<file path="config.mk">
export PLATFORM = ihp-sg13g2
export DESIGN_NAME = hs_protocol_monitor
export DESIGN_NICKNAME = d
export VERILOG_FILES = /design/src/rtl/hs_mon_pkg.sv /design/src/rtl/hs_channel_checker.sv /design/src/rtl/hs_protocol_monitor.sv
export SDC_FILE = /design/constraint.sdc
export NUM_CORES = 1
export LEC_CHECK = 0
export ABC_AREA = 0
export BUFFER_PORTS_ARGS = -buffer_cell sg13g2_buf_2
export CORE_MARGIN = 22
export CORE_UTILIZATION = 35
export CTS_BUF_LIST = sg13g2_buf_4
export CTS_CLUSTER_SIZE = 4
export DETAILED_ROUTE_END_ITERATION = 8
export SYNTH_ARGS = -nofsm -noshare
export SYNTH_HDL_FRONTEND = slang
export SYNTH_SLANG_ARGS = --single-unit
</file>
<file path="constraint.sdc">
create_clock -name CLK -period 1.7 [get_ports CLK]
set_clock_uncertainty 0.2 [all_clocks]
set_input_delay 0.085 -clock CLK [delete_from_list [all_inputs] [get_ports CLK]]
set_output_delay 0.085 -clock CLK [all_outputs]
set_load 0.01 [all_outputs]
</file>
<file path="src/rtl/hs_mon_pkg.sv">
// Shared types and helpers for the ready/valid protocol monitor.
package hs_mon_pkg;

    typedef enum logic [1:0] {
        NONE        = 2'd0,
        VALID_DROP  = 2'd1,
        DATA_CHANGE = 2'd2,
        TIMEOUT     = 2'd3
    } err_code_t;

    typedef enum logic {
        IDLE = 1'b0,
        PEND = 1'b1
    } ch_state_t;

    // Increment that sticks at max_v; callers cast to their own width.
    function automatic logic [31:0] sat_inc(input logic [31:0] v, input logic [31:0] max_v);
        return (v >= max_v) ? v : v + 32'd1;
    endfunction

endpackage

</file>
<file path="src/rtl/hs_channel_checker.sv">
// One monitored ready/valid channel: IDLE/PEND FSM, hold register, stall and transfer counters.
// Sticky flags are registered (1-cycle latency); ev_* are same-cycle events used for first-error capture.
module hs_channel_checker
    import hs_mon_pkg::*;
#(
    parameter int DATA_W      = 5,
    parameter int CNT_W       = 16,
    parameter int STALL_LIMIT = 64
) (
    input  logic              clk_i,
    input  logic              rst_n_i,
    input  logic              clear_i,
    input  logic              valid_i,
    input  logic              ready_i,
    input  logic [DATA_W-1:0] data_i,
    output logic [CNT_W-1:0]  xfer_count_o,
    output logic              ev_valid_drop_o,
    output logic              ev_data_change_o,
    output logic              ev_timeout_o,
    output logic              err_valid_drop_o,
    output logic              err_data_change_o,
    output logic              err_timeout_o
);
    localparam int          ST_W      = $clog2(STALL_LIMIT + 1);
    localparam logic [31:0] CNT_MAX   = 32'((64'd1 << CNT_W) - 64'd1);
    localparam logic [31:0] STALL_MAX = 32'(STALL_LIMIT);

    ch_state_t         state_q;
    logic [DATA_W-1:0] hold_q;
    logic [ST_W-1:0]   stall_q;
    logic [ST_W-1:0]   stall_d;
    logic [CNT_W-1:0]  cnt_q;
    logic [CNT_W-1:0]  cnt_d;
    logic              vd_q, dc_q, to_q;
    logic              live, stalled, accepted;

    assign live     = rst_n_i & ~clear_i;
    assign stalled  = valid_i & ~ready_i;
    assign accepted = valid_i & ready_i;
    assign cnt_d    = CNT_W'(sat_inc(32'(cnt_q), CNT_MAX));
    assign stall_d  = ST_W'(sat_inc(32'(stall_q), STALL_MAX));

    // Timeout fires only on the step into STALL_LIMIT, so once per episode.
    always_comb begin
        ev_valid_drop_o  = live && (state_q == PEND) && !valid_i;
        ev_data_change_o = live && (state_q == PEND) && valid_i && (data_i != hold_q);
        if (state_q == IDLE)
            ev_timeout_o = live && stalled && (STALL_LIMIT == 1);
        else
            ev_timeout_o = live && stalled && (32'(stall_q) == STALL_MAX - 32'd1);
    end

    always_ff @(posedge clk_i) begin
        if (!rst_n_i || clear_i) begin
            state_q <= IDLE;
            hold_q  <= '0;
            stall_q <= '0;
            cnt_q   <= '0;
            vd_q    <= 1'b0;
            dc_q    <= 1'b0;
            to_q    <= 1'b0;
        end else begin
            if (accepted)
                cnt_q <= cnt_d;
            case (state_q)
                IDLE: if (stalled) begin
                    state_q <= PEND;
                    hold_q  <= data_i;
                    stall_q <= ST_W'(1);
                end
                PEND: if (!valid_i || ready_i)
                    state_q <= IDLE;
                else
                    stall_q <= stall_d;
                default: state_q <= IDLE;
            endcase
            vd_q <= vd_q | ev_valid_drop_o;
            dc_q <= dc_q | ev_data_change_o;
            to_q <= to_q | ev_timeout_o;
        end
    end

    assign xfer_count_o      = cnt_q;
    assign err_valid_drop_o  = vd_q;
    assign err_data_change_o = dc_q;
    assign err_timeout_o     = to_q;

endmodule

</file>
<file path="src/rtl/hs_protocol_monitor.sv">
// Passive N-channel ready/valid monitor: per-channel checkers plus first-error capture.
// Errors register one cycle after the offending sample; never drives or backpressures the channels.
module hs_protocol_monitor
    import hs_mon_pkg::*;
#(
    parameter int N_CH        = 3,
    parameter int DATA_W      = 5,
    parameter int CNT_W       = 16,
    parameter int STALL_LIMIT = 64,
    localparam int CH_W       = (N_CH > 1) ? $clog2(N_CH) : 1
) (
    input  logic                   CLK,
    input  logic                   RESETN,
    input  logic                   clear,
    input  logic [N_CH-1:0]        valid,
    input  logic [N_CH-1:0]        ready,
    input  logic [N_CH*DATA_W-1:0] data,
    output logic [N_CH*CNT_W-1:0]  xfer_count,
    output logic [N_CH-1:0]        err_valid_drop,
    output logic [N_CH-1:0]        err_data_change,
    output logic [N_CH-1:0]        err_timeout,
    output logic                   err_any,
    output logic                   first_err_valid,
    output logic [CH_W-1:0]        first_err_chan,
    output logic [1:0]             first_err_code
);
    logic [N_CH-1:0] ev_vd, ev_dc, ev_to;
    logic            hit_d;
    logic [CH_W-1:0] chan_d;
    err_code_t       code_d;
    logic            fv_q;
    logic [CH_W-1:0] chan_q;
    err_code_t       code_q;

    for (genvar i = 0; i < N_CH; i++) begin : g_ch
        hs_channel_checker #(
            .DATA_W      (DATA_W),
            .CNT_W       (CNT_W),
            .STALL_LIMIT (STALL_LIMIT)
        ) u_chk (
            .clk_i             (CLK),
            .rst_n_i           (RESETN),
            .clear_i           (clear),
            .valid_i           (valid[i]),
            .ready_i           (ready[i]),
            .data_i            (data[i*DATA_W +: DATA_W]),
            .xfer_count_o      (xfer_count[i*CNT_W +: CNT_W]),
            .ev_valid_drop_o   (ev_vd[i]),
            .ev_data_change_o  (ev_dc[i]),
            .ev_timeout_o      (ev_to[i]),
            .err_valid_drop_o  (err_valid_drop[i]),
            .err_data_change_o (err_data_change[i]),
            .err_timeout_o     (err_timeout[i])
        );
    end

    // Scan high to low so the lowest channel index is the last writer and wins.
    always_comb begin
        hit_d  = 1'b0;
        chan_d = '0;
        code_d = NONE;
        for (int i = N_CH - 1; i >= 0; i--) begin
            if (ev_vd[i] | ev_dc[i] | ev_to[i]) begin
                hit_d  = 1'b1;
                chan_d = CH_W'(i);
                code_d = ev_vd[i] ? VALID_DROP : (ev_dc[i] ? DATA_CHANGE : TIMEOUT);
            end
        end
    end

    always_ff @(posedge CLK) begin
        if (!RESETN || clear) begin
            fv_q   <= 1'b0;
            chan_q <= '0;
            code_q <= NONE;
        end else if (!fv_q && hit_d) begin
            fv_q   <= 1'b1;
            chan_q <= chan_d;
            code_q <= code_d;
        end
    end

    assign err_any         = |{err_valid_drop, err_data_change, err_timeout};
    assign first_err_valid = fv_q;
    assign first_err_chan  = chan_q;
    assign first_err_code  = code_q;

endmodule

</file>
; After elaboration in Yosys (flattened, before gate mapping)
; Index checks and enable logic that the tools add are counted.
[totals]
register_bits = 101
input_bits = 24
output_inout_bits = 63
[classes]
addsub = 6
n_lt_le_gt_ge = 6
eq_ne = 15
n_mux = 39
bitwise = 32
reduce_logical = 38
[ops]
columns = cell, n
row1 = 2-to-1 mux 7 bit, 9
row2 = adder 16 x 1 -> 16 bit (second input constant), 3
row3 = greater-or-equal comparator 16 bit (second input constant), 3
row4 = case mux 7 bit (2 select lines), 3
row5 = adder 7 x 1 -> 7 bit (second input constant), 3
row6 = equality test 7 x 6 -> 1 bit (second input constant), 3
row7 = greater-or-equal comparator 7 bit (second input constant), 3
row8 = logical AND 1 bit, 19
row9 = 2-to-1 mux 2 bit, 9
row10 = 2-to-1 mux 1 bit, 15
row11 = != test 5 bit, 3
row12 = bitwise OR 1 bit, 15
row13 = != test 2 bit (second input constant), 6
row14 = AND reduction 2 bit, 6
row15 = inverter 1 bit, 10
row16 = AND reduction 3 bit, 3
row17 = OR reduction 9 bit, 1
row18 = bitwise AND 1 bit, 7
row19 = != test 2 x 1 -> 1 bit (second input constant), 3
row20 = case mux 1 bit (2 select lines), 3
row21 = zero test 1 bit, 5
row22 = logical OR 1 bit, 4

; Longest topological paths before layout
; Gate-level depths: netlist (run 1).
[logic_depth]
word_depth = 11
ltp_mapped = 10
mapped_depth_nobuf = 6

; Cells and area by module
; Synthesis (run 1) repeated with hierarchy kept, for this count alone.
[hier_totals]
cells_unflattened = 611
area_unflattened_um2 = 9730.6
[modules_own_cells]
columns = mod, n_inst, cells_each, area_per_inst_um2, seq_area_each_um2
row1 = hs_channel_checker, 3, 189, 3042.7, 1567.6
row2 = hs_protocol_monitor, 1, 44, 602.4, 244.9

; Least setup slack after synthesis (run 1)
; No wires, ideal clock.
[synth_timing]
path_kind = reg-to-reg
from = register g_ch[2].u_chk.cnt_q[0]
to = register g_ch[2].u_chk.cnt_q[10]
setup_ps = 122
t_arrival_ps = 1151
setup_slack_ps = 226
path_stages_with_launch = 9
synth_period_minus_slack_ps = 1474
path_cell_list = dfrbpq_1 -> nand3_1 -> or4_1 -> buf_4 -> nor3_2 -> buf_8 -> nor4_1 -> xnor2_1 -> nor2_1
[synth_via]
elab_chain_len = 3
[synth_rtl]
columns = item, line
row1 = "start, declared", hs_channel_checker.sv:32  ; logic [CNT_W-1:0] cnt_q;
row2 = "start signal, assigned", hs_channel_checker.sv:64  ; cnt_q <= cnt_d;
row3 = greater-or-equal comparator 16 bit, hs_mon_pkg.sv:18  ; return (v >= max_v) ? v : v + 32'd1;
row4 = inverter 1 bit (no line), n/a
row5 = AND reduction 2 bit (no line), n/a
; Parallel ways exist; a longest one is shown, timed or not.
; A chain may end at the register's enable or synchronous reset.

; Worst setup path after layout (run 1)
[layout_timing]
from = input port data[4]
to = register code_q[1] (netlist: first_err_code[1])
[layout_via]
elab_chain_len = 6
[layout_rtl]
columns = item, line
row1 = "start, declared", hs_protocol_monitor.sv:17  ; input logic [N_CH*DATA_W-1:0] data,
row2 = != test 5 bit (*), hs_channel_checker.sv:46  ; ev_data_change_o = live && (state_q == PEND) && valid_i && (data_i != hold_q);
row3 = logical AND 1 bit (*), hs_channel_checker.sv:46
row4 = bitwise OR 1 bit (*) (2 in a row), hs_protocol_monitor.sv:63  ; if (ev_vd[i] | ev_dc[i] | ev_to[i]) begin
row5 = 2-to-1 mux 1 bit, hs_protocol_monitor.sv:63
row6 = logical AND 1 bit, hs_protocol_monitor.sv:76  ; end else if (!fv_q && hit_d) begin
row7 = "end signal, assigned", hs_protocol_monitor.sv:79  ; code_q <= code_d;
row8 = "end, declared", hs_protocol_monitor.sv:33  ; err_code_t code_q;
; Every way passes the cells marked *; elsewhere a longest branch is shown, timed or not.

==> results of run 1 <==
-- registers in the layout, indices dropped and copies added (netlist names) --
signal	cells
first_err_valid	1
g_ch.u_chk.xfer_count_o	48
g_ch.u_chk.stall_q	21
g_ch.u_chk.err_timeout_o	3
g_ch.u_chk.err_data_change_o	3
g_ch.u_chk.hold_q	15
first_err_chan	2
g_ch.u_chk.err_valid_drop_o	3
first_err_code	2
g_ch.u_chk.state_q	3
-- cell type report --
| cell class | instances | share of cell area (%) |
|---|---|---|
| inverters | 23 | 1.07 |
| multi-input cells | 418 | 35.0 |
| repair buffers | 157 | 13.0 |
| clock inverters | 11 | 0.509 |
| flip-flops and latches | 101 | 42.1 |
| clock buffers | 17 | 2.10 |
| tie cells | 101 | 6.24 |
-- report_power, final --
group / switching, mW / internal, mW
clock: 0.529 / 0.385
combinational: 0.125 / 0.0906
sequential: 0.00916 / 3.22
-- worst register-to-register path, stage delays in order (launching register included) --
cell      delay (ps)
dfrbpq_1         190
xor2_1           110
nor3_1           170
nand3_1          180
buf_1            120
a221oi_1         210
a221oi_1         120
a221oi_1         140
-- path summary, 6_finish.rpt --
kind	start	endpoint	slack [ps]
setup / recovery	data[4]	first_err_code[1]$_SDFFE_PP0P_	80
setup reg to reg	g_ch[0].u_chk.hold_q[4]$_SDFFE_PP0P_	first_err_code[1]$_SDFFE_PP0P_	110
hold / removal	first_err_chan[1]$_SDFFE_PP0P_	first_err_chan[1]$_SDFFE_PP0P_	90
hold reg to reg	first_err_chan[1]$_SDFFE_PP0P_	first_err_chan[1]$_SDFFE_PP0P_	90
-- metal layers --
layer   vias to the layer above  share of wire (%)  global-route usage [%]
Metal1                     2430                  -                       -
Metal3                       94                 43                    8.37
Metal5                        -              0.040                       0
Metal2                     1900                 54                    14.2
Metal4                        2                2.8                       0
-- layout by cell type (no fill, tap or decap), types with 17 or more instances in the layout --
| master | count |
|---|---|
| o21ai_1 | 22 |
| a21oi_1 | 56 |
| tiehi | 101 |
| buf_4 | 17 |
| xnor2_1 | 23 |
| inv_1 | 34 |
| nand2_1 | 52 |
| xor2_1 | 36 |
| dfrbpq_1 | 101 |
| buf_1 | 43 |
| nor3_1 | 28 |
| nand3_1 | 27 |
| dlygate4sd3_1 | 25 |
| buf_2 | 89 |
| nor2_1 | 80 |
-- through the flow --
step / instance area (um^2) / utilization (%) / hold slack, ps / std cells
5_1_grt: 11800 / 43.8 / 103 / 828
2_1_floorplan: 10300 / - / -11.5 / 684
3_3_place_gp: 11000 / 41.1 / 70.9 / 774
4_1_cts: 11700 / 43.8 / 95.4 / 827
6_report: 11800 / 43.8 / 91.8 / 828
3_5_place_dp: 11000 / 41.1 / 75.3 / 774
-- timing repair --
action / in CTS / in global routing
endpoints found under the setup margin: 0 / 2
hold buffers: 25 / 0
hold endpoints to repair: 58 / 0
setup buffers: 0 / 1
-- kinds of logic after synthesis --
kind of cell	after synthesis	synth area share [%]
AND/OR/NAND/NOR	265	24.3
AO/OA/AOI/OAI	94	9.64
buffers and inverters	64	5.50
XOR/XNOR	59	8.92
flip-flops	101	51.6
other	1	0.0756
==> results.toml, run 1 <==
[routing]
drt_iter0_drc = 185
drtPass1Iterations = 4
routed_via_density = 5.35
metal4_length_um = 485
metal3_wirelength_um = 7490
via_count = 4426
drcViolationCount = 0
postRouteAntennaNets = 0
drt-metal2-wl_um = 9520
mean_routed_wirelength_per_cell_um = 21.1
totalWireLength_um = 17500

[floorplanning]
initial_utilization_pct = 35.8
die_height_um = 210
chipWidth_um = 210
die_area_mm2 = 0.0439
placeable_core_region_mm2 = 0.0268
placement_rows = 43
ioPinCount = 87
num_tap_cells = 0

[timing]
report.final.hold_viol_count = 0
slew_headroom_pct = 89.9
final_min_period_over_clock_period_pct = 95.5
worst_slew_pin_slew_ps = 253
maxClockFrequency_mhz = 616
timing.final.max_slew_violations = 0
setup_viol = 0
rsz_0062_raised_after_global_routing = "false"
totalNegativeSetupSlack_ps = 0
drv_fanout = 1
final_critical_path_setup_slack_ps = 76.7
finalWorstPathRequiredPeriod_ps = 1620

[critical_path]
worstSetupEndpointType = "register"
worstPathBufferInverterCount = 3
cp_data_required_time_ps = 1670
startpoint_type = "input port"
crit_path_slowest_cell = "dlygate4sd3_1"
worstPathCellList = "dlygate4sd3_1 -> buf_2 -> xor2_1 -> nor3_1 -> nand3_1 -> buf_1 -> a221oi_1 -> a221oi_1 -> a221oi_1"
arrival_ps = 1590
reg2regPathDepth = 7
critPathMaxFanout = 3
criticalPathCategory = "input port to register"
worst_path_largest_cell_delay_ps = 370
worstSetupPathDepth = 9
most_frequent_cell_on_critical_path = "a221oi_1"
worst_path_dominant_cell_family = "buffers and inverters"

[logic_synthesis]
mappedNetlistArea_mm2 = 0.00960
syn_area_per_cell_um2 = 16.4
yosysTopAreaCellShare_pct = 51.6
ys_ff_latch = 101
synth.most_common_cell = "dfrbpq_1"
synth_cells = 584
synth.top_cells.by_count = "101 x dfrbpq_1, 80 x nor2_1, 56 x a21oi_1, 52 x nand2_1, 36 x xor2_1"
top_cell_type_by_total_area_after_synthesis = "dfrbpq_1"
ys_seq_area_share_pct = 51.6
synthFlopType = "dfrbpq_1"
yosysUniqueCellTypes = 34
synth_warnings = 1
synth.top_cells.by_area = "dfrbpq_1 52%, nor2_1 6.1%, xor2_1 5.4%"

[clock_tree]
cts_buffer_depth = 2
clk_latency_ps = 300
clock_tree_from_tritoncts = "built"
clkSinkCount = 101
cts_made_buffers = 17
path_clk_slew_ps = 50
cts.repair.resized = 0
clock_tree.htree_level_count = 4
clock-root-buffer = "buf_4"

[grt]
vias_in_the_first_global_route = 4486
grt_start_max_net_pins = 17
track_usage_pct = 5.48
gr-total-overflow = 0
grt_first_pass_wirelength_um = 27900
grt_antenna_before_repair = 0

[status]
failing_checks = "max-fanout violations"
outcome = "finished, violations left"

[place]
io_buffers = 86
placement.setup.worst_slack_ps = 93.7
last_weighted_congestion_value_of_the_routability_driven_placer = 0.519
dp.final_hpwl_um = 13500

[min_path]
hold_path_depth = 2
timing.hold.worst.class = "register to register"

[finish]
fill_cells = 1670
antenna_cells = 0
nNetsFinal = 843
syn_to_layout_area_delta_pct = 22.5
multiInputGateArea_mm2 = 0.00411
layout-drive-gt1-share_pct = 13.6
sequential_area_mm2 = 0.00495

[power_and_ir_drop]
post-layout-total-power_mw = 4.36
ir_drop_uv = 3070
pwr_density_cell_mw_per_mm2 = 371
power.leakage_nw = 980

[run]
drv_cap = 0
(Power assumes the default switching activity.)
==> inputs of run 2 (changes only) <==
- ABC_AREA: 0 -> 1
- CAP_MARGIN: unset -> 20
- TNS_END_PERCENT: unset -> 100
==> run 2 against run 1 <==
  * Critical path type is now register to register
  * Sequential share of layout area down 4.9 points
  * Area after synthesis up 4.4%
  * The run ends with max-fanout violations, negative setup slack unresolved
  * Clock power up 1%
  * Die area up 3.5%
==> results.toml, run 2 <==
[status]
outcome = "finished, violations left"
failing_checks = "max-fanout violations, negative setup slack"

[grt]
grt_first_pass_wirelength_um = 30800
gr-total-overflow = 0
grt_start_max_net_pins = 17
track_usage_pct = 5.85
grt_antenna_before_repair = 0
vias_in_the_first_global_route = 5131

[logic_synthesis]
synth_cells = 690
synthFlopType = "dfrbpq_1"
ys_seq_area_share_pct = 49.4
synth.top_cells.by_area = "dfrbpq_1 49%, nand2_1 7.3%, nor2_1 6.2%"
synth_warnings = 1
synth.top_cells.by_count = "101 x dfrbpq_1, 101 x nand2_1, 90 x inv_1, 85 x nor2_1, 59 x a21oi_1"
yosysUniqueCellTypes = 30
syn_area_per_cell_um2 = 14.5
mappedNetlistArea_mm2 = 0.0100
ys_ff_latch = 101
top_cell_type_by_total_area_after_synthesis = "dfrbpq_1"
yosysTopAreaCellShare_pct = 49.4

[routing]
drt_iter0_drc = 181
via_count = 4920
totalWireLength_um = 19300
drtPass1Iterations = 4
drcViolationCount = 0
mean_routed_wirelength_per_cell_um = 19.0
routed_via_density = 4.82
postRouteAntennaNets = 0

[power_and_ir_drop]
power.leakage_nw = 978
ir_drop_uv = 7280
pwr_density_cell_mw_per_mm2 = 340
post-layout-total-power_mw = 4.54

[critical_path]
worst_path_dominant_cell_family = "simple AND/OR/NAND/NOR gates"
worst_path_largest_cell_delay_ps = 200
startpoint_type = "register"
cp_data_required_time_ps = 1690
critPathMaxFanout = 3
worstPathBufferInverterCount = 3
arrival_ps = 1710
criticalPathCategory = "register to register"
worstSetupEndpointType = "register"
worstPathCellList = "nand2_2 -> nor3_2 -> nand4_1 -> buf_2 -> nor3_2 -> nand4_1 -> nor3_2 -> nand3_1 -> buf_2 -> buf_2 -> nand3_1 -> nand2_1 -> nor2_2"
crit_path_slowest_cell = "dfrbpq_2"

[finish]
number_of_flip_flops_under_the_largest_register_name = 48
most-common-layout-cells = "101 x tiehi, 98 x inv_1, 97 x buf_2"
antenna_cells = 0
fill_cells = 1725
layout-drive-gt1-share_pct = 22.8
mostFrequentLayoutCell = "tiehi"
nNetsFinal = 1035
final_area_mm2 = 0.0134
syn_to_layout_area_delta_pct = 33.3

[clock_tree]
cts_made_buffers = 17
clkSinkCount = 101
clk_latency_ps = 310
clock-root-buffer = "buf_4"
cts_buffer_depth = 2
clock_tree_from_tritoncts = "built"
clock_tree.htree_level_count = 4
path_clk_slew_ps = 50

[floorplanning]
ioPinCount = 87
die_height_um = 213
chipWidth_um = 213
placement_rows = 44
die_area_mm2 = 0.0454
placeable_core_region_mm2 = 0.0281
initial_utilization_pct = 35.6
num_tap_cells = 0

[run]
drv_cap = 0

[timing]
report.final.hold_viol_count = 0
rsz_0062_raised_after_global_routing = "true"
maxClockFrequency_mhz = 581
worst_slew_pin_slew_ps = 219
drv_fanout = 1
timing.final.max_slew_violations = 0
setup_viol = 20
final_min_period_over_clock_period_pct = 101
slew_headroom_pct = 91.3
final_critical_path_setup_slack_ps = -21.9
finalWorstPathRequiredPeriod_ps = 1720

[min_path]
timing.hold.worst.class = "register to register"

[place]
last_weighted_congestion_value_of_the_routability_driven_placer = 0.508
io_buffers = 86
dp.final_hpwl_um = 15000
place_area_mm2 = 0.0120
==> run 2: cell types whose count changed in the layout (fill, tap and decap cells not counted), moves of 11 or more <==
cell      change
nand2_1      +21
xor2_1       -31
dfrbpq_1     -11
o21ai_1      +14
nor2_2       +33
nand2_2      +35
dfrbpq_2     +11
inv_1        +64
nand3_1      +22
buf_1        +46
==> run 2: repair_timing <==
action / 4_1_cts / 5_1_grt
setup buffers: 12 / 14
hold buffers: 35 / 0
pin swaps: 2 / 23
hold endpoints to repair: 38 / 0
gates resized for setup: 14 / 44
setup endpoints to repair: 31 / 55
==> run 2: path summary, 6_finish.rpt <==
kind                                               from                                          to  slack, ps  depth (start not counted)
min               g_ch[0].u_chk.stall_q[6]$_SDFFE_PP0P_       g_ch[0].u_chk.stall_q[6]$_SDFFE_PP0P_         90                          2
max          g_ch[1].u_chk.xfer_count_o[1]$_SDFFE_PP0P_  g_ch[1].u_chk.xfer_count_o[7]$_SDFFE_PP0P_        -20                         13
min reg2reg       g_ch[0].u_chk.stall_q[6]$_SDFFE_PP0P_       g_ch[0].u_chk.stall_q[6]$_SDFFE_PP0P_         90                          2
max reg2reg  g_ch[1].u_chk.xfer_count_o[1]$_SDFFE_PP0P_  g_ch[1].u_chk.xfer_count_o[7]$_SDFFE_PP0P_        -20                         13
==> run 2: logic make-up (layout without fill, tap and decap cells) <==
kind of cell | Yosys count | in the layout | share of synthesized area [%]
AOI/OAI and AO/OA | 105 | 105 | 9.91
xor gates and xnor gates | 33 | 33 | 4.78
buffers and inverters | 127 | 357 | 8.64
DFF | 101 | 101 | 49.4
other | 1 | 101 | 0.0725
and+or+nand+nor | 323 | 323 | 27.2
==> run 2: where the power goes <==
| part | switching, mW | internal (mW) | total, mW |
|---|---|---|---|
| Clock | 0.540 | 0.386 | 0.926 |
| Combinational | 0.191 | 0.158 | 0.349 |
| Sequential | 0.0191 | 3.25 | 3.27 |
| Total | 0.750 | 3.79 | 4.54 |
==> run 2: per-layer routing <==
metal | up-vias | wire length [um] | global-route usage (%)
Metal5 | - | 0 | 0
Metal4 | 0 | 201 | 0
Metal3 | 51 | 7740 | 8.82
Metal2 | 2042 | 11400 | 15.4
Metal1 | 2827 | - | -
==> run 2: area by class of cell <==
class                           count  area, um^2  area share, %
Clock buffer                       17         247           1.85
Clock inverter                     11        59.9          0.448
Inverter                           96         564           4.23
Multi-Input combinational cell    461        4390           32.9
Sequential cell                   101        4970           37.2
Tie cell                          101         733           5.49
Timing Repair Buffer              233        2390           17.9
==> run 2: worst register-to-register path, stage by stage (launching register included) <==
cell and delay, ps:
dfrbpq_2 200, nand2_2 60, nor3_2 90, nand4_1 100, buf_2 100, nor3_2 70, nand4_1 160, nor3_2 110
nand3_1 140, buf_2 140, buf_2 80, nand3_1 40, nand2_1 60, nor2_2 50
==> run 2: metrics by stage <==
stage / setup WS [ps] / util (%) / instances / hold WS, ps / setup TNS (ps)
floorplan: -151 / - / 790 / -56.9 / -4010
global placement: -12.3 / 42.8 / 933 / 39.4 / -12.3
detailed placement: -40.2 / 42.8 / 933 / 32.4 / -158
CTS: -16.8 / 46.5 / 1008 / 88.8 / -89.9
global route: -212 / 47.5 / 1020 / 88.4 / -6700
finish: -21.9 / 47.5 / 1020 / 87.9 / -111
